This design was run with modified .lib files in place of the original ASAP7 PDK's. Gate delays, capacitances and power were changed (see the excerpt below), so these are not the results of the original ASAP7. The PDK's .lef, .gds and wire RC files are unchanged.

$ cat config.mk
export PLATFORM = asap7
export DESIGN_NAME = hazard_ctrl
export DESIGN_NICKNAME = d
export VERILOG_FILES = /design/src/rtl/hazard_ctrl_pkg.sv /design/src/rtl/hazard_ctrl_sat_counter.sv /design/src/rtl/hazard_ctrl.sv
export SDC_FILE = /design/constraint.sdc
export NUM_CORES = 1
export LEC_CHECK = 0
export BUFFER_PORTS_ARGS = -buffer_cell BUFx2_ASAP7_75t_R
export CORE_MARGIN = 0.5
export CORE_UTILIZATION = 45
export CORNER = WC
export DETAILED_ROUTE_END_ITERATION = 12
export PLACE_DENSITY_LB_ADDON = 0.08
export SLEW_MARGIN = 25
export SYNTH_ARGS = -nofsm -noshare
export SYNTH_HDL_FRONTEND = slang
export SYNTH_SLANG_ARGS = --single-unit
export TNS_END_PERCENT = 10
export WC_NLDM_LIB_FILES = /design/modified/asap7sc7p5t_AO_RVT_SS_nldm_211120.lib /design/modified/asap7sc7p5t_INVBUF_RVT_SS_nldm_220122.lib /design/modified/asap7sc7p5t_OA_RVT_SS_nldm_211120.lib /design/modified/asap7sc7p5t_SIMPLE_RVT_SS_nldm_211120.lib /design/modified/asap7sc7p5t_SEQ_RVT_SS_nldm_220123.lib
$ cat constraint.sdc
# times in ps, capacitances in fF
create_clock -name clk -period 405 [get_ports clk]
set_input_delay 40.5 -clock clk [delete_from_list [all_inputs] [get_ports clk]]
set_output_delay 40.5 -clock clk [all_outputs]
set_load 5 [all_outputs]
$ cat src/rtl/hazard_ctrl_pkg.sv
// Shared CPU definitions for the hazard controller: FSM encodings and MDU defaults.
// Pure definitions, no logic.
package hazard_ctrl_pkg;

    typedef enum logic {
        RUN      = 1'b0,
        MDU_WAIT = 1'b1
    } hz_state_t;

    localparam int MDU_LATENCY_DEFAULT = 32;
    localparam int CNT_W               = 6;

endpackage

$ cat src/rtl/hazard_ctrl_sat_counter.sv
// Saturating up-counter: counts cycles with inc=1, sticks at all-ones.
// Latency: count updates one cycle after inc; no backpressure.
module sat_counter #(
    parameter int W = 32
) (
    input  logic         clk,
    input  logic         rst,
    input  logic         inc,
    output logic [W-1:0] count
);

    always_ff @(posedge clk or posedge rst) begin
        if (rst) begin
            count <= '0;
        end else if (inc && (count != {W{1'b1}})) begin
            count <= count + 1'b1;
        end
    end

endmodule

$ cat src/rtl/hazard_ctrl.sv
// Pipeline hazard controller: MDU stall > branch flush > load-use stall > jump flush.
// Latency: pipeline controls combinational from inputs; MDU occupancy tracked by a 2-state FSM.
module hazard_ctrl
    import hazard_ctrl_pkg::*;
#(
    parameter int MDU_LATENCY = MDU_LATENCY_DEFAULT
) (
    input  logic        clk,
    input  logic        rst,
    input  logic [4:0]  IF_ID_Rs,
    input  logic [4:0]  IF_ID_Rt,
    input  logic        ID_EX_MemRead,
    input  logic [4:0]  ID_EX_RegWrAddr,
    input  logic        EX_BranchTaken,
    input  logic        ID_Jump,
    input  logic        EX_MduStart,
    output logic        PC_Wr,
    output logic        IF_ID_Wr,
    output logic        IF_ID_Flush,
    output logic        ID_EX_Wr,
    output logic        ID_EX_Flush,
    output logic        EX_MEM_Flush,
    output logic        MduBusy,
    output logic        MduDone,
    output logic [31:0] StallCycles
);

    localparam logic [CNT_W-1:0] CNT_INIT = CNT_W'(MDU_LATENCY - 1);

    hz_state_t        state;
    logic [CNT_W-1:0] cnt;
    logic             done_q;
    logic             mdu_stall;
    logic             load_use;

    // done_q is raised one cycle ahead so it lines up with the cnt==1 cycle.
    always_ff @(posedge clk or posedge rst) begin
        if (rst) begin
            state  <= RUN;
            cnt    <= '0;
            done_q <= 1'b0;
        end else begin
            case (state)
                RUN: begin
                    if (EX_MduStart) begin
                        state  <= MDU_WAIT;
                        cnt    <= CNT_INIT;
                        done_q <= (MDU_LATENCY == 2);
                    end else begin
                        done_q <= 1'b0;
                    end
                end
                MDU_WAIT: begin
                    if (cnt == CNT_W'(1)) begin
                        state  <= RUN;
                        cnt    <= '0;
                        done_q <= 1'b0;
                    end else begin
                        cnt    <= cnt - 1'b1;
                        done_q <= (cnt == CNT_W'(2));
                    end
                end
                default: begin
                    state  <= RUN;
                    cnt    <= '0;
                    done_q <= 1'b0;
                end
            endcase
        end
    end

    assign MduDone   = done_q;
    assign MduBusy   = !rst && ((state == MDU_WAIT) || EX_MduStart);
    assign mdu_stall = MduBusy && !done_q;
    assign load_use  = ID_EX_MemRead && (ID_EX_RegWrAddr != 5'd0) &&
                       ((ID_EX_RegWrAddr == IF_ID_Rs) || (ID_EX_RegWrAddr == IF_ID_Rt));

    always_comb begin
        PC_Wr        = 1'b1;
        IF_ID_Wr     = 1'b1;
        IF_ID_Flush  = 1'b0;
        ID_EX_Wr     = 1'b1;
        ID_EX_Flush  = 1'b0;
        EX_MEM_Flush = 1'b0;
        if (!rst) begin
            if (mdu_stall) begin
                PC_Wr        = 1'b0;
                IF_ID_Wr     = 1'b0;
                ID_EX_Wr     = 1'b0;
                EX_MEM_Flush = 1'b1;
            end else if (EX_BranchTaken) begin
                IF_ID_Flush = 1'b1;
                ID_EX_Flush = 1'b1;
            end else if (load_use) begin
                PC_Wr       = 1'b0;
                IF_ID_Wr    = 1'b0;
                ID_EX_Flush = 1'b1;
            end else if (ID_Jump) begin
                IF_ID_Flush = 1'b1;
            end
        end
    end

    sat_counter #(.W(32)) u_stall (
        .clk   (clk),
        .rst   (rst),
        .inc   (!PC_Wr),
        .count (StallCycles)
    );

endmodule
$ cat asap7_excerpts/config.mk
# Some lines of asap7/config.mk
# The design's config.mk overrides what is set with ?=.
export DONT_USE_CELLS          = *x1p*_ASAP7* *xp*_ASAP7*
export DONT_USE_CELLS          += SDF* ICG*
export PLACE_DENSITY ?= 0.60
export MIN_ROUTING_LAYER       ?= M2
export MIN_CLK_ROUTING_LAYER   ?= M4
export MAX_ROUTING_LAYER       ?= M7
$ cat asap7_excerpts/tech.lef
# Some lines of asap7/lef/asap7_tech_1x_201209.lef
LAYER M1
  TYPE ROUTING ;
  DIRECTION VERTICAL ;
  PITCH 0.036 ;
  WIDTH 0.018 ;
END M1
LAYER M2
  TYPE ROUTING ;
  DIRECTION HORIZONTAL ;
  WIDTH 0.018 ;
  PITCH 0.045 0.036 ;
END M2
LAYER M3
  TYPE ROUTING ;
  DIRECTION VERTICAL ;
  PITCH 0.036 ;
  WIDTH 0.018 ;
END M3
LAYER M4
  TYPE ROUTING ;
  DIRECTION HORIZONTAL ;
  PITCH 0.048 ;
  WIDTH 0.024 ;
END M4
LAYER M5
  TYPE ROUTING ;
  DIRECTION VERTICAL ;
  PITCH 0.048 ;
  WIDTH 0.024 ;
END M5
LAYER M6
  TYPE ROUTING ;
  DIRECTION HORIZONTAL ;
  PITCH 0.064 ;
  WIDTH 0.032 ;
END M6
LAYER M7
  TYPE ROUTING ;
  DIRECTION VERTICAL ;
  PITCH 0.064 ;
  WIDTH 0.032 ;
  TYPE ROUTING ;
  DIRECTION VERTICAL ;
END M7
# Some lines of asap7/lef/asap7sc7p5t_28_R_1x_220121a.lef
SITE asap7sc7p5t
  CLASS CORE ;
  SIZE 0.054 BY 0.270 ;
END asap7sc7p5t
$ cat asap7_excerpts/setRC.tcl
# Some lines of asap7/setRC.tcl
# Resistance in kohm and capacitance in fF, per um of wire. Final timing uses extracted values instead.
set_layer_rc -layer M2 -resistance 4.62311E-02 -capacitance 1.84542E-01
set_layer_rc -layer M3 -resistance 3.63251E-02 -capacitance 1.53955E-01
set_layer_rc -layer M4 -resistance 2.03083E-02 -capacitance 1.89434E-01
set_layer_rc -layer M5 -resistance 1.93005E-02 -capacitance 1.71593E-01
set_layer_rc -layer M6 -resistance 1.18619E-02 -capacitance 1.76146E-01
set_layer_rc -layer M7 -resistance 1.25311E-02 -capacitance 1.47030E-01
set_wire_rc -signal -resistance 3.23151E-02 -capacitance 1.73323E-01
set_wire_rc -clock -resistance 5.13971E-02 -capacitance 1.44549E-01
$ cat asap7_excerpts/modified/cells.lib
/* Modified .lib (not the original ASAP7 values) */
/* Excerpt of the modified library that the flow read. Cells: for some kinds of gate, the type with
   the most instances after synthesis of run 1. Some cells of the worst setup path after layout of
   run 1 are included. Delay tables are given for some arcs of that path, cut to the rows and
   columns near its slews and loads. Of an arc's conditions, only those that set its delay on the
   path are kept. Further tables are examples, with their first few index points only. Units and
   nominal conditions, the same in each file, are given once. Other cells, attributes and tables are
   omitted. */
/* /design/modified/asap7sc7p5t_AO_RVT_SS_nldm_211120.lib (modified) */
library (asap7sc7p5t_AO_RVT_SS_nldm_211120) {
  delay_model : table_lookup;
  capacitive_load_unit (1,ff);
  leakage_power_unit : "1pW";
  time_unit : "1ps";
  voltage_unit : "1V";
  input_threshold_pct_fall : 50;
  input_threshold_pct_rise : 50;
  nom_voltage : 0.63;
  output_threshold_pct_fall : 50;
  output_threshold_pct_rise : 50;
  slew_lower_threshold_pct_fall : 10;
  slew_lower_threshold_pct_rise : 10;
  slew_upper_threshold_pct_fall : 90;
  slew_upper_threshold_pct_rise : 90;
  lu_table_template (delay_template_7x7_x1) {
    variable_1 : input_net_transition;
    variable_2 : total_output_net_capacitance;
  }
  cell (AOI21x1_ASAP7_75t_R) {
    area : 0.11664;
    leakage_power () {
      value : 3183.44;
    }
    pin (Y) {
      direction : output;
      function : "(!A1 * !B) + (!A2 * !B)";
      max_capacitance : 23.04;
      timing () {
        related_pin : "A1";
        timing_sense : negative_unate;
        timing_type : combinational;
        cell_rise (delay_template_7x7_x1) {
          index_1 ("5, 10, 20");
          index_2 ("0.36, 0.72");
          values ( \
            "11.0809, 13.3425", \
            "12.1747, 14.4527", \
            "14.2447, 16.634" \
          );
        }
      }
    }
    pin (A1) {
      direction : input;
      capacitance : 1.06033;
    }
    pin (A2) {
      direction : input;
      capacitance : 0.911913;
    }
    pin (B) {
      direction : input;
      capacitance : 1.09834;
    }
  }
}
/* /design/modified/asap7sc7p5t_INVBUF_RVT_SS_nldm_220122.lib (modified) */
library (asap7sc7p5t_INVBUF_RVT_SS_nldm_211120) {
  lu_table_template (delay_template_7x7_x1) {
    variable_1 : input_net_transition;
    variable_2 : total_output_net_capacitance;
  }
  power_lut_template (power_template_7x7_x1) {
    variable_1 : input_transition_time;
    variable_2 : total_output_net_capacitance;
  }
  cell (BUFx2_ASAP7_75t_R) {
    area : 0.0729;
    leakage_power () {
      value : 4054.68;
    }
    pin (Y) {
      direction : output;
      function : "A";
      max_capacitance : 92.16;
      timing () {
        related_pin : "A";
        timing_sense : positive_unate;
        timing_type : combinational;
        cell_rise (delay_template_7x7_x1) {
          index_1 ("5, 10, 20");
          index_2 ("1.44, 2.88");
          values ( \
            "19.0375, 23.1697", \
            "20.5173, 24.668", \
            "23.3197, 27.4329" \
          );
        }
      }
    }
    pin (A) {
      direction : input;
      capacitance : 0.41533;
    }
  }
  cell (INVx1_ASAP7_75t_R) {
    area : 0.04374;
    leakage_power () {
      value : 954.663;
    }
    pin (Y) {
      direction : output;
      function : "!A";
      max_capacitance : 46.08;
      timing () {
        related_pin : "A";
        timing_sense : negative_unate;
        timing_type : combinational;
        cell_rise (delay_template_7x7_x1) {
          index_1 ("5, 10, 20");
          index_2 ("0.72, 1.44");
          values ( \
            "4.96802, 7.31165", \
            "5.85275, 8.21255", \
            "7.605, 10.0144" \
          );
        }
      }
      internal_power () {
        related_pin : "A";
        rise_power (power_template_7x7_x1) {
          index_1 ("5, 10");
          index_2 ("0.72, 1.44, 2.88");
          values ( \
            "0.0968372, 0.0983321, 0.0993948", \
            "0.094069, 0.0961998, 0.0974525" \
          );
        }
      }
    }
    pin (A) {
      direction : input;
      capacitance : 0.474588;
    }
  }
}
/* /design/modified/asap7sc7p5t_OA_RVT_SS_nldm_211120.lib (modified) */
library (asap7sc7p5t_OA_RVT_SS_nldm_211120) {
  lu_table_template (delay_template_7x7_x1) {
    variable_1 : input_net_transition;
    variable_2 : total_output_net_capacitance;
  }
  cell (OAI21x1_ASAP7_75t_R) {
    area : 0.11664;
    leakage_power () {
      value : 3856.6;
    }
    pin (Y) {
      direction : output;
      function : "(!A1 * !A2) + (!B)";
      max_capacitance : 46.08;
      timing () {
        related_pin : "A1";
        timing_sense : negative_unate;
        timing_type : combinational;
        cell_rise (delay_template_7x7_x1) {
          index_1 ("5, 10");
          index_2 ("0.72, 1.44");
          values ( \
            "7.85829, 10.2899", \
            "8.59191, 11.012" \
          );
        }
      }
    }
    pin (A1) {
      direction : input;
      capacitance : 0.956263;
    }
    pin (A2) {
      direction : input;
      capacitance : 0.813161;
    }
    pin (B) {
      direction : input;
      capacitance : 1.08583;
    }
  }
}
/* /design/modified/asap7sc7p5t_SIMPLE_RVT_SS_nldm_211120.lib (modified) */
library (asap7sc7p5t_SIMPLE_RVT_SS_nldm_211120) {
  lu_table_template (delay_template_7x7_x1) {
    variable_1 : input_net_transition;
    variable_2 : total_output_net_capacitance;
  }
  power_lut_template (power_template_7x7_x1) {
    variable_1 : input_transition_time;
    variable_2 : total_output_net_capacitance;
  }
  cell (AND2x2_ASAP7_75t_R) {
    area : 0.08748;
    leakage_power () {
      value : 3861.97;
    }
    pin (Y) {
      direction : output;
      function : "(A * B)";
      max_capacitance : 92.16;
      timing () {
        related_pin : "A";
        timing_sense : positive_unate;
        timing_type : combinational;
        cell_rise (delay_template_7x7_x1) {
          index_1 ("5, 10, 20");
          index_2 ("1.44, 2.88, 5.76");
          values ( \
            "24.9318, 29.9309, 38.7358", \
            "26.1882, 31.1848, 39.9959", \
            "28.4962, 33.4773, 42.2857" \
          );
        }
      }
    }
    pin (A) {
      direction : input;
      capacitance : 0.380372;
    }
    pin (B) {
      direction : input;
      capacitance : 0.41683;
    }
  }
  cell (NAND2x1_ASAP7_75t_R) {
    area : 0.08748;
    leakage_power () {
      value : 2947.51;
    }
    pin (Y) {
      direction : output;
      function : "(!A) + (!B)";
      max_capacitance : 46.08;
      timing () {
        related_pin : "A";
        timing_sense : negative_unate;
        timing_type : combinational;
        cell_rise (delay_template_7x7_x1) {
          index_1 ("5, 10, 20");
          index_2 ("0.72, 1.44, 2.88");
          values ( \
            "14.1904, 18.69, 27.4996", \
            "15.7491, 20.2874, 29.1335", \
            "19.1029, 23.6136, 32.46" \
          );
        }
      }
    }
    pin (A) {
      direction : input;
      capacitance : 0.934148;
    }
    pin (B) {
      direction : input;
      capacitance : 0.933688;
    }
  }
  cell (NOR3x1_ASAP7_75t_R) {
    area : 0.16038;
    leakage_power () {
      value : 4566.82;
    }
    pin (Y) {
      direction : output;
      function : "(!A * !B * !C)";
      max_capacitance : 46.08;
      timing () {
        related_pin : "A";
        timing_sense : negative_unate;
        timing_type : combinational;
        cell_rise (delay_template_7x7_x1) {
          index_1 ("5, 10");
          index_2 ("0.72, 1.44, 2.88");
          values ( \
            "7.78193, 10.4785, 15.7221", \
            "8.37872, 11.1045, 16.3765" \
          );
        }
      }
    }
    pin (A) {
      direction : input;
      capacitance : 0.890388;
    }
    pin (B) {
      direction : input;
      capacitance : 0.8631;
    }
    pin (C) {
      direction : input;
      capacitance : 0.830614;
    }
  }
  cell (OR3x1_ASAP7_75t_R) {
    area : 0.08748;
    leakage_power () {
      value : 2199.18;
    }
    pin (Y) {
      direction : output;
      function : "(A) + (B) + (C)";
      max_capacitance : 46.08;
    }
    pin (A) {
      direction : input;
      capacitance : 0.439343;
    }
    pin (B) {
      direction : input;
      capacitance : 0.408722;
    }
    pin (C) {
      direction : input;
      capacitance : 0.409139;
    }
  }
  cell (OR3x2_ASAP7_75t_R) {
    area : 0.10206;
    pin (Y) {
      direction : output;
      function : "(A) + (B) + (C)";
      max_capacitance : 92.16;
      timing () {
        related_pin : "A";
        timing_sense : positive_unate;
        timing_type : combinational;
        cell_fall (delay_template_7x7_x1) {
          index_1 ("20, 40");
          index_2 ("1.44, 2.88");
          values ( \
            "50.8288, 56.8735", \
            "55.69, 61.7242" \
          );
        }
      }
    }
    pin (A) {
      direction : input;
      capacitance : 0.439792;
    }
    pin (B) {
      direction : input;
      capacitance : 0.407008;
    }
    pin (C) {
      direction : input;
      capacitance : 0.430637;
    }
  }
  cell (OR4x1_ASAP7_75t_R) {
    area : 0.10206;
    pin (Y) {
      direction : output;
      function : "(A) + (B) + (C) + (D)";
      max_capacitance : 46.08;
      timing () {
        related_pin : "C";
        timing_sense : positive_unate;
        timing_type : combinational;
        cell_fall (delay_template_7x7_x1) {
          index_1 ("10, 20, 40, 80");
          index_2 ("1.44, 2.88");
          values ( \
            "59.3571, 68.8466", \
            "61.1071, 70.5997", \
            "64.3522, 73.8561", \
            "70.4718, 80.0299" \
          );
        }
      }
    }
    pin (A) {
      direction : input;
      capacitance : 0.44319;
    }
    pin (B) {
      direction : input;
      capacitance : 0.407904;
    }
    pin (C) {
      direction : input;
      capacitance : 0.404682;
    }
    pin (D) {
      direction : input;
      capacitance : 0.419957;
    }
  }
  cell (TIEHIx1_ASAP7_75t_R) {
    area : 0.04374;
    leakage_power () {
      value : 1.81692;
    }
    pin (H) {
      direction : output;
      function : "1";
    }
  }
  cell (XNOR2x2_ASAP7_75t_R) {
    area : 0.16038;
    leakage_power () {
      value : 8429.5;
    }
    pin (Y) {
      direction : output;
      function : "(A * B) + (!A * !B)";
      max_capacitance : 92.16;
      timing () {
        related_pin : "B";
        timing_sense : negative_unate;
        timing_type : combinational;
        when : "!A";
        cell_rise (delay_template_7x7_x1) {
          index_1 ("10, 20, 40");
          index_2 ("1.44, 2.88");
          values ( \
            "27.1675, 30.4147", \
            "29.0042, 32.2464", \
            "32.4913, 35.739" \
          );
        }
      }
      internal_power () {
        related_pin : "B";
        when : "!A";
        rise_power (power_template_7x7_x1) {
          index_1 ("5, 10");
          index_2 ("1.44, 2.88, 5.76");
          values ( \
            "0.277066, 0.281019, 0.284845", \
            "0.27453, 0.2784, 0.282241" \
          );
        }
      }
    }
    pin (A) {
      direction : input;
      capacitance : 0.667621;
    }
    pin (B) {
      direction : input;
      capacitance : 0.635505;
    }
  }
}
/* /design/modified/asap7sc7p5t_SEQ_RVT_SS_nldm_220123.lib (modified) */
library (asap7sc7p5t_SEQ_RVT_SS_nldm_220123) {
  lu_table_template (delay_template_7x7) {
    variable_1 : input_net_transition;
    variable_2 : total_output_net_capacitance;
  }
  power_lut_template (passive_power_template_7x1) {
    variable_1 : input_transition_time;
  }
  cell (DFFASRHQNx1_ASAP7_75t_R) {
    area : 0.37908;
    leakage_power () {
      value : 7848.6;
    }
    pin (QN) {
      direction : output;
      function : "IQN";
      max_capacitance : 46.08;
      timing () {
        related_pin : "CLK";
        timing_sense : non_unate;
        timing_type : rising_edge;
        cell_fall (delay_template_7x7) {
          index_1 ("10, 20, 40");
          index_2 ("0.72, 1.44");
          values ( \
            "59.1677, 65.9172", \
            "61.8329, 68.5654", \
            "66.8047, 73.5365" \
          );
        }
      }
    }
    pin (CLK) {
      direction : input;
      capacitance : 0.325487;
      internal_power () {
        when : "(!D * !RESETN * !SETN * !QN)";
        rise_power (passive_power_template_7x1) {
          index_1 ("5, 10");
          values ( \
            "0.17406, 0.172771" \
          );
        }
      }
    }
    pin (D) {
      direction : input;
      capacitance : 0.395858;
    }
    pin (RESETN) {
      direction : input;
      capacitance : 0.528019;
    }
    pin (SETN) {
      direction : input;
      capacitance : 0.769807;
    }
    ff (IQN,IQNN) {
      clear : "!SETN";
      clocked_on : "CLK";
      next_state : "!D";
      preset : "!RESETN";
    }
  }
}
# results with the modified .lib
Cells and area after synthesis of run 1, for the excerpt's cell types:

Instances and area
* INVx1: count 44, area of all instances 1.925 um2
* DFFASRHQNx1: count 40, area of all instances 15.163 um2
* XNOR2x2: count 20, area of all instances 3.208 um2
* OR3x1: count 17, area of all instances 1.487 um2
* AND2x2: count 11, area of all instances 0.962 um2
* OR4x1: count 9, area of all instances 0.919 um2
* NOR3x1: count 6, area of all instances 0.962 um2
* OAI21x1: count 6, area of all instances 0.700 um2
* BUFx2: count 6, area of all instances 0.437 um2
* AOI21x1: count 3, area of all instances 0.350 um2
* OR3x2: count 1, area of all instances 0.102 um2
* NAND2x1: count 1, area of all instances 0.087 um2
* TIEHIx1: count 1, area of all instances 0.044 um2
* types not in the excerpt (20): count 56, area of all instances 6.940 um2
* all cells: count 221, area of all instances 33.286 um2

Slew, load and delay along the final worst setup path of run 1:

With extracted wires. A load is pins plus wire; the timer also models wire resistance, so a delay can differ from the table's value at that load.

* path kind: reg-to-reg
* launch clock arrival: 55.0 ps

Arcs
* DFFASRHQNx1: timing arc CLK->QN, transitions rise->fall, wire delay to the input 0.0 ps, slew at the input 36.7 ps, fanout 2, load capacitance 0.97 fF, arc delay 68.3 ps
* OR4x2: timing arc D->Y, transitions fall->fall, wire delay to the input 0.1 ps, slew at the input 27.2 ps, fanout 2, load capacitance 1.57 fF, arc delay 70.7 ps
* OR4x1: timing arc A->Y, transitions fall->fall, wire delay to the input 0.3 ps, slew at the input 26.5 ps, fanout 2, load capacitance 1.08 fF, arc delay 53.7 ps
* OR3x2: timing arc A->Y, transitions fall->fall, wire delay to the input 0.1 ps, slew at the input 24.4 ps, fanout 4, load capacitance 2.56 fF, arc delay 56.5 ps
* OR4x1: timing arc C->Y, transitions fall->fall, wire delay to the input 0.2 ps, slew at the input 27.4 ps, fanout 3, load capacitance 1.70 fF, arc delay 64.0 ps
* OR3x1: timing arc A->Y, transitions fall->fall, wire delay to the input 0.2 ps, slew at the input 31.4 ps, fanout 2, load capacitance 1.16 fF, arc delay 46.7 ps
* XNOR2x2: timing arc B->Y, transitions fall->rise, wire delay to the input 0.1 ps, slew at the input 21.8 ps, fanout 1, load capacitance 0.52 fF, arc delay 27.2 ps

* data arrival time: 443.1 ps
* required time: 438.2 ps
* path slack: -4.9 ps

# results with the modified .lib
==> impl_metrics.csv, run 1 <==
group,metric,value,unit
worst_hold_path,hold_end,"state$_DFF_PP0_",
clock_network,clock-sinks,40,
global_routing,grt_overflow,0,
drt,wl_per_cell,1.36,µm
status,status,"finished, violations left",
placed_design,placed_area,42.3,µm²
placed_design,gp_congestion,0.528,
worst_setup_path,crit_fanout,4,
power,clockPowerShare,0.146,
placed_design,io_buffers,60,
power,power_frac_comb,0.472,
worst_hold_path,worstHoldStart,"EX_MduStart",
worst_setup_path,required,438,ps
timing,clock_skew,5.35,ps
clock_network,cts_inserted_buffers,5,
timing,max_slew_margin,0.631,
layout,diodes,0,
layout,drive_gt1_frac,0.451,
clock_network,clockBufferDepth,2,
yosys,ys_async_sr_fraction,1.00,
drt,ant_nets,0,
layout,fin_nets,366,
yosys,synthFlopType,"DFFASRHQNx1",
timing,worst_slack,-4.86,ps
power,leakage,827,nW
floorplanning,die_w,9.60,µm
power,power_frac_seq,0.382,
clock_network,h-tree-depth,2,
timing,setup_viol,2,
power,peakVddDrop,1.79,mV
yosys,yosysSeqAreaShare,0.456,
drt,dr.pass1.iters,4,
status,violations,"negative setup slack",
clock_network,ctsHoldBuffers,0,
worst_setup_path,r2r.worst_path.cells,6,
yosys,syn_avg_cell_area,0.151,µm²
power,p_int,0.167,mW
timing,period_minus_slack,410,ps
power,switching_power,0.114,mW
yosys,yosys_warnings,1,
clock_network,root_buffer,"BUFx2",
drt,drtIter0Drc,45,
floorplanning,core.rowCount,31,
drt,wl,555,µm
yosys,synth-seq-cells,40,
layout,area_growth_syn_to_layout,31.2,%
layout,fin_cells,408,
timing,grt_setup_unrepaired,"true",
global_routing,grt_max_degree,41,
floorplanning,core_area,71.4,µm²
floorplanning,io_pins,61,
clock_network,clkTransAtPathRegs,37,ps
placed_design,pre_cts_ws,-11.7,ps
timing,maxSlewViolCount,0,
worst_setup_path,cp-end-kind,"flip-flop",
placed_design,place_inst,394,
yosys,synth.cell_area,33.3,µm²
clock_network,clkLatencyLatePin,55,ps
timing,period_share,1.01,
timing,tightest_slew,118,ps
drt,drcViolationCount,0,
power,p_per_area,6450,nW/µm²
worst_setup_path,r2r-end,"u_stall.count[21]$_DFFE_PP0P_",
timing,whs,24.2,ps
power,netSwitchingFraction,0.405,
yosys,ys_types,33,
worst_setup_path,start_kind,"flip-flop",
worst_setup_path,crit_arrival,443,ps
drt,via_per_inst,5.67,
worst_hold_path,hold_class,"input pin to flip-flop",
global_routing,grt_usage,0.0796,
floorplanning,fp.dieH,9.60,µm
timing,hold_viol,0,
worst_setup_path,path_class,"flip-flop to flip-flop",
worst_hold_path,hold_depth,4,
power,p_total,0.282,mW
global_routing,grt_pass1_wl,930,µm
placed_design,dp_hpwl,432,µm
timing,max_freq,2440,MHz
drt,vias,2313,
worst_setup_path,worstReg2RegStart,"u_stall.count[1]$_DFFE_PP0P_",
floorplanning,start_util,0.466,
flow_run,maxCapViolations,0,
floorplanning,dieArea,92.2,µm²
yosys,synthCells,221,
worst_setup_path,r2r_setup_slack,-5,ps
layout,num-fill-cells,424,
global_routing,grt_pass1_vias,2272,
clock_network,cts_tree,"built",
layout,fin_area,43.7,µm²
-- power groups by stage --
stage | Clock, mW | Combinational, mW | Sequential [mW]
final | 0.0412 | 0.133 | 0.108
after global routing | 0.0449 | 0.140 | 0.109
after global placement | 0 | 0.129 | 0.109
after floorplan | 0 | 0.0923 | 0.111
after CTS | 0.0430 | 0.134 | 0.108
after detailed placement | 0 | 0.129 | 0.110
-- worst max-delay path by stage --
| stage | startpoint | endpoint | slack [ps] | cells after the start |
|---|---|---|---|---|
| 2_1_floorplan | u_stall.count[1]$_DFFE_PP0P_ | u_stall.count[26]$_DFFE_PP0P_ | -50 | 8 |
| 3_3_place_gp | u_stall.count[2]$_DFFE_PP0P_ | u_stall.count[21]$_DFFE_PP0P_ | -9 | 6 |
| 3_5_place_dp | u_stall.count[2]$_DFFE_PP0P_ | u_stall.count[21]$_DFFE_PP0P_ | -12 | 6 |
| 4_1_cts | u_stall.count[1]$_DFFE_PP0P_ | u_stall.count[21]$_DFFE_PP0P_ | -8 | 6 |
| 5_1_grt | u_stall.count[1]$_DFFE_PP0P_ | u_stall.count[21]$_DFFE_PP0P_ | -14 | 6 |
| 6_report | u_stall.count[1]$_DFFE_PP0P_ | u_stall.count[21]$_DFFE_PP0P_ | -5 | 6 |
-- cell usage in the layout (no fill, tap or decap), drive strengths merged, types with 3 or more instances in the layout --
| master | synthesis | routed |
|---|---|---|
| BUF | 9 | 94 |
| OR2 | 6 | 6 |
| TIEHI | 1 | 40 |
| OR4 | 17 | 17 |
| OR5 | 6 | 6 |
| XOR2 | 10 | 10 |
| AND3 | 4 | 4 |
| AO21 | 3 | 3 |
| OR3 | 18 | 18 |
| NOR3 | 6 | 6 |
| NOR2 | 3 | 3 |
| INV | 44 | 45 |
| OAI21 | 6 | 6 |
| DFFASRHQN | 40 | 40 |
| XNOR2 | 23 | 23 |
| AOI21 | 3 | 3 |
| AND2 | 11 | 11 |
-- stage by stage --
step / util / setup TNS (ps)
final: 0.612 / -9.21
after CTS: 0.609 / -15.7
after floorplan: - / -421
after global placement: 0.592 / -26.1
after global routing: 0.612 / -38.6
after detailed placement: 0.592 / -39.2
-- flip-flops by register name, summed over array words and instances, names as in the netlist --
signal         flops
u_stall.count     32
cnt                6
MduDone            1
state              1
-- synth_stat cells, types with 2 or more instances --
cell,n,share of area
BUFx2,6,0.013
OR5x1,5,0.018
AND2x2,11,0.029
NOR2x1,3,0.0079
XNOR2x1,3,0.016
AO21x1,3,0.0079
OR3x1,17,0.045
AOI21x1,3,0.011
NOR3x1,6,0.029
DFFASRHQNx1,40,0.46
OAI21x1,6,0.021
XOR2x2,10,0.048
AND3x1,4,0.011
AND4x1,2,0.0061
OA21x2,2,0.0061
OR2x2,4,0.011
OR4x2,8,0.028
OR2x4,2,0.0070
OR4x1,9,0.028
BUFx6f,2,0.0088
INVx1,44,0.058
XNOR2x2,20,0.096
-- logic make-up after synthesis --
logic type             after synthesis  synth area share
other                                1           0.00131
AO/OA/AOI/OAI                       20            0.0723
AND/OR/NAND/NOR                     74             0.227
flip-flops                          40             0.456
buffers and inverters               53            0.0832
XOR/XNOR                            33             0.160
-- final cells by class --
class,instances,area [µm²],area share
tap,62,1.81,0.0414
clock inverter,1,0.0729,0.00167
multi-input combinational,127,15.4,0.352
sequential,40,15.2,0.347
clock buffer,7,0.714,0.0164
tie,40,1.75,0.0401
inverter,44,1.92,0.0441
timing repair buffer,87,6.85,0.157
-- critical path, cell delays in order (launching register included) --
cell and delay (ps):
DFFASRHQNx1 68, OR4x2 71, OR4x1 54, OR3x2 57
OR4x1 64, OR3x1 47, XNOR2x2 27
-- repair_timing --
action	CTS	global route
setup buffers	4	2
pin swaps	5	2
gates resized for setup	1	0
endpoints found under the setup margin	9	8
-- routing by layer --
metal	up-vias	routed length, µm	GRT usage	part of all wire
M1	924	-	-	-
M4	30	42	0.0302	0.076
M5	0	20	0.0262	0.036
M7	-	0	0	0
M6	0	0	0	0
M3	110	269	0.155	0.48
M2	1249	223	0.180	0.40
No activity file was read; power rests on OpenSTA's default activity.
==> run 2: changes to the inputs <==
CORE_ASPECT_RATIO = 1.1   (was not set)
CTS_BUF_LIST = BUFx4_ASAP7_75t_R BUFx8_ASAP7_75t_R BUFx16f_ASAP7_75t_R   (was not set)
SKIP_LAST_GASP = 1   (was not set)
# results with the modified .lib
==> run 2 against run 1 <==
Net effect:
- the run now ends clean
- sequential share of layout area increased by 0.23 points
- combinational power barely moved
- worst hold slack worse by 18 ps
- power up 2.0%
- non-clock buffer count is 4 lower
- critical path type unchanged
- largest power group unchanged
- global-route usage barely moved
- sequential cell count unchanged
- first-iteration DRC count is 8.9% lower
- register-to-register slack improved by 6 ps
==> impl_metrics.csv, run 2 (same netlist as run 1, synthesis figures left out) <==
group,metric,value,unit
power,clockPowerShare,0.163,
layout,fin_area,43.4,µm²
clock_network,h-tree-depth,2,
timing,hold_viol,0,
worst_hold_path,hold_class,"input pin to async pin",
layout,final_common_cell,"BUFx2",
power,power_frac_seq,0.378,
placed_design,gp_congestion,0.549,
layout,largest_register_ffs,32,
timing,maxSlewViolCount,0,
drt,ant_nets,0,
global_routing,grt_util_m2,0.183,
power,p_per_area,6620,nW/µm²
power,switching_power,0.116,mW
layout,reg_top3,"u_stall.count (32), cnt (6)",
global_routing,grt_pass1_wl,969,µm
timing,grt_setup_unrepaired,"true",
drt,vias,2331,
timing,tightest_slew,97.0,ps
floorplanning,core_area,72.7,µm²
global_routing,grt_overflow,0,
timing,period_minus_slack,404,ps
global_routing,grt_max_degree,25,
worst_setup_path,crit_fanout,3,
floorplanning,dieArea,92.2,µm²
power,leakage,807,nW
layout,area_growth_syn_to_layout,30.4,%
global_routing,use_m4,0.0323,
layout,drive_gt1_frac,0.444,
clock_network,root_buffer,"BUFx4",
global_routing,grt_use_m3,0.156,
worst_setup_path,start_kind,"flip-flop",
placed_design,dp_hpwl,455,µm
drt,drtIter0Drc,41,
power,power_frac_comb,0.459,
layout,final_util,0.597,
flow_run,maxCapViolations,0,
drt,via_per_inst,5.71,
layout,top_register,"u_stall.count",
status,status,"finished, final reports clean",
worst_setup_path,cp-end-kind,"flip-flop",
clock_network,cts_inserted_buffers,5,
drt,wl,570,µm
floorplanning,io_pins,61,
clock_network,ctsHoldBuffers,0,
global_routing,grt_usage,0.0799,
floorplanning,start_util,0.458,
clock_network,cts_resized,0,
layout,fin_cells,408,
clock_network,clkTransAtPathRegs,25,ps
clock_network,cts_tree,"built",
placed_design,place_inst,397,
drt,drcViolationCount,0,
timing,max_slew_margin,0.697,
power,peakVddDrop,1.98,mV
drt,dr.pass1.iters,2,
timing,clock_skew,4.18,ps
worst_setup_path,path_class,"flip-flop to flip-flop",
power,p_int,0.171,mW
timing,setup_tns,0,ps
global_routing,grt_pass1_vias,2222,
placed_design,placed_area,42.3,µm²
floorplanning,die_w,9.20,µm
timing,max_freq,2480,MHz
layout,final_cell_mix,"BUFx2 (60), INVx1 (44), DFFASRHQNx1 (40), TIEHIx1 (40), BUFx3 (22)",
clock_network,clkLatencyLatePin,60,ps
layout,fin_nets,362,
global_routing,grt.busiest_layer,"M2",
timing,period_share,0.997,
clock_network,clockBufferDepth,2,
timing,setup_viol,0,
floorplanning,core.rowCount,33,
drt,wl_per_cell,1.40,µm
placed_design,pre_cts_ws,-3.34,ps
layout,diodes,0,
clock_network,clock-sinks,40,
placed_design,io_buffers,60,
worst_setup_path,required,444,ps
power,netSwitchingFraction,0.403,
worst_setup_path,crit_arrival,443,ps
timing,worst_slack,1.34,ps
floorplanning,fp.dieH,10.0,µm
run 2: timing repair:
action                                 CTS  global route
pin swaps                                1             2
endpoints found under the hold margin    0             0
setup endpoints to repair                2             3
setup buffers                            1             2
run 2: worst paths after layout:
kind	from	to	slack, ps	cells past startpoint
max reg2reg	u_stall.count[4]$_DFFE_PP0P_	u_stall.count[21]$_DFFE_PP0P_	1	6
min reg2reg	u_stall.count[22]$_DFFE_PP0P_	u_stall.count[22]$_DFFE_PP0P_	63	2
max	u_stall.count[4]$_DFFE_PP0P_	u_stall.count[21]$_DFFE_PP0P_	1	6
max in group asynchronous	rst	u_stall.count[13]$_DFFE_PP0P_	309	3
min	rst	state$_DFF_PP0_	6	2
min in group clk	EX_MduStart	state$_DFF_PP0_	19	4
run 2: critical path: stages (launching register included):
cell,delay (ps)
DFFASRHQNx1,67
OR4x1,64
OR4x1,63
OR3x2,54
OR4x1,60
OR3x1,48
XNOR2x2,27
run 2: routing by layer:
metal	routed length, µm	share of wire
M7	0	0
M6	0	0
M5	17	0.030
M4	44	0.077
M3	279	0.49
M2	229	0.40
run 2: through the flow:
| step | hold WS, ps | power, mW |
|---|---|---|
| 2_1_floorplan | 60.2 | 0.204 |
| 3_3_place_gp | 64.4 | 0.239 |
| 3_5_place_dp | 63.6 | 0.240 |
| 4_1_cts | 6.97 | 0.287 |
| 5_1_grt | 8.04 | 0.300 |
| 6_report | 5.76 | 0.287 |
run 2: cell type report:
type,instances,area [µm²]
multi-input cells,127,15.3
tie cells,40,1.75
inverters,44,1.92
repair buffers,83,6.44
flip-flops and latches,40,15.2
clock inverters,1,0.0875
clock buffers,7,0.787
well taps,66,1.92
fillers,421,29.3
run 2: power by group through the flow:
stage / combinational (mW) / sequential (mW) / clock, mW
after global routing: 0.139 / 0.110 / 0.0501
final: 0.132 / 0.108 / 0.0469
after detailed placement: 0.130 / 0.110 / 0
after global placement: 0.129 / 0.110 / 0
after CTS: 0.130 / 0.109 / 0.0481
after floorplan: 0.0923 / 0.111 / 0
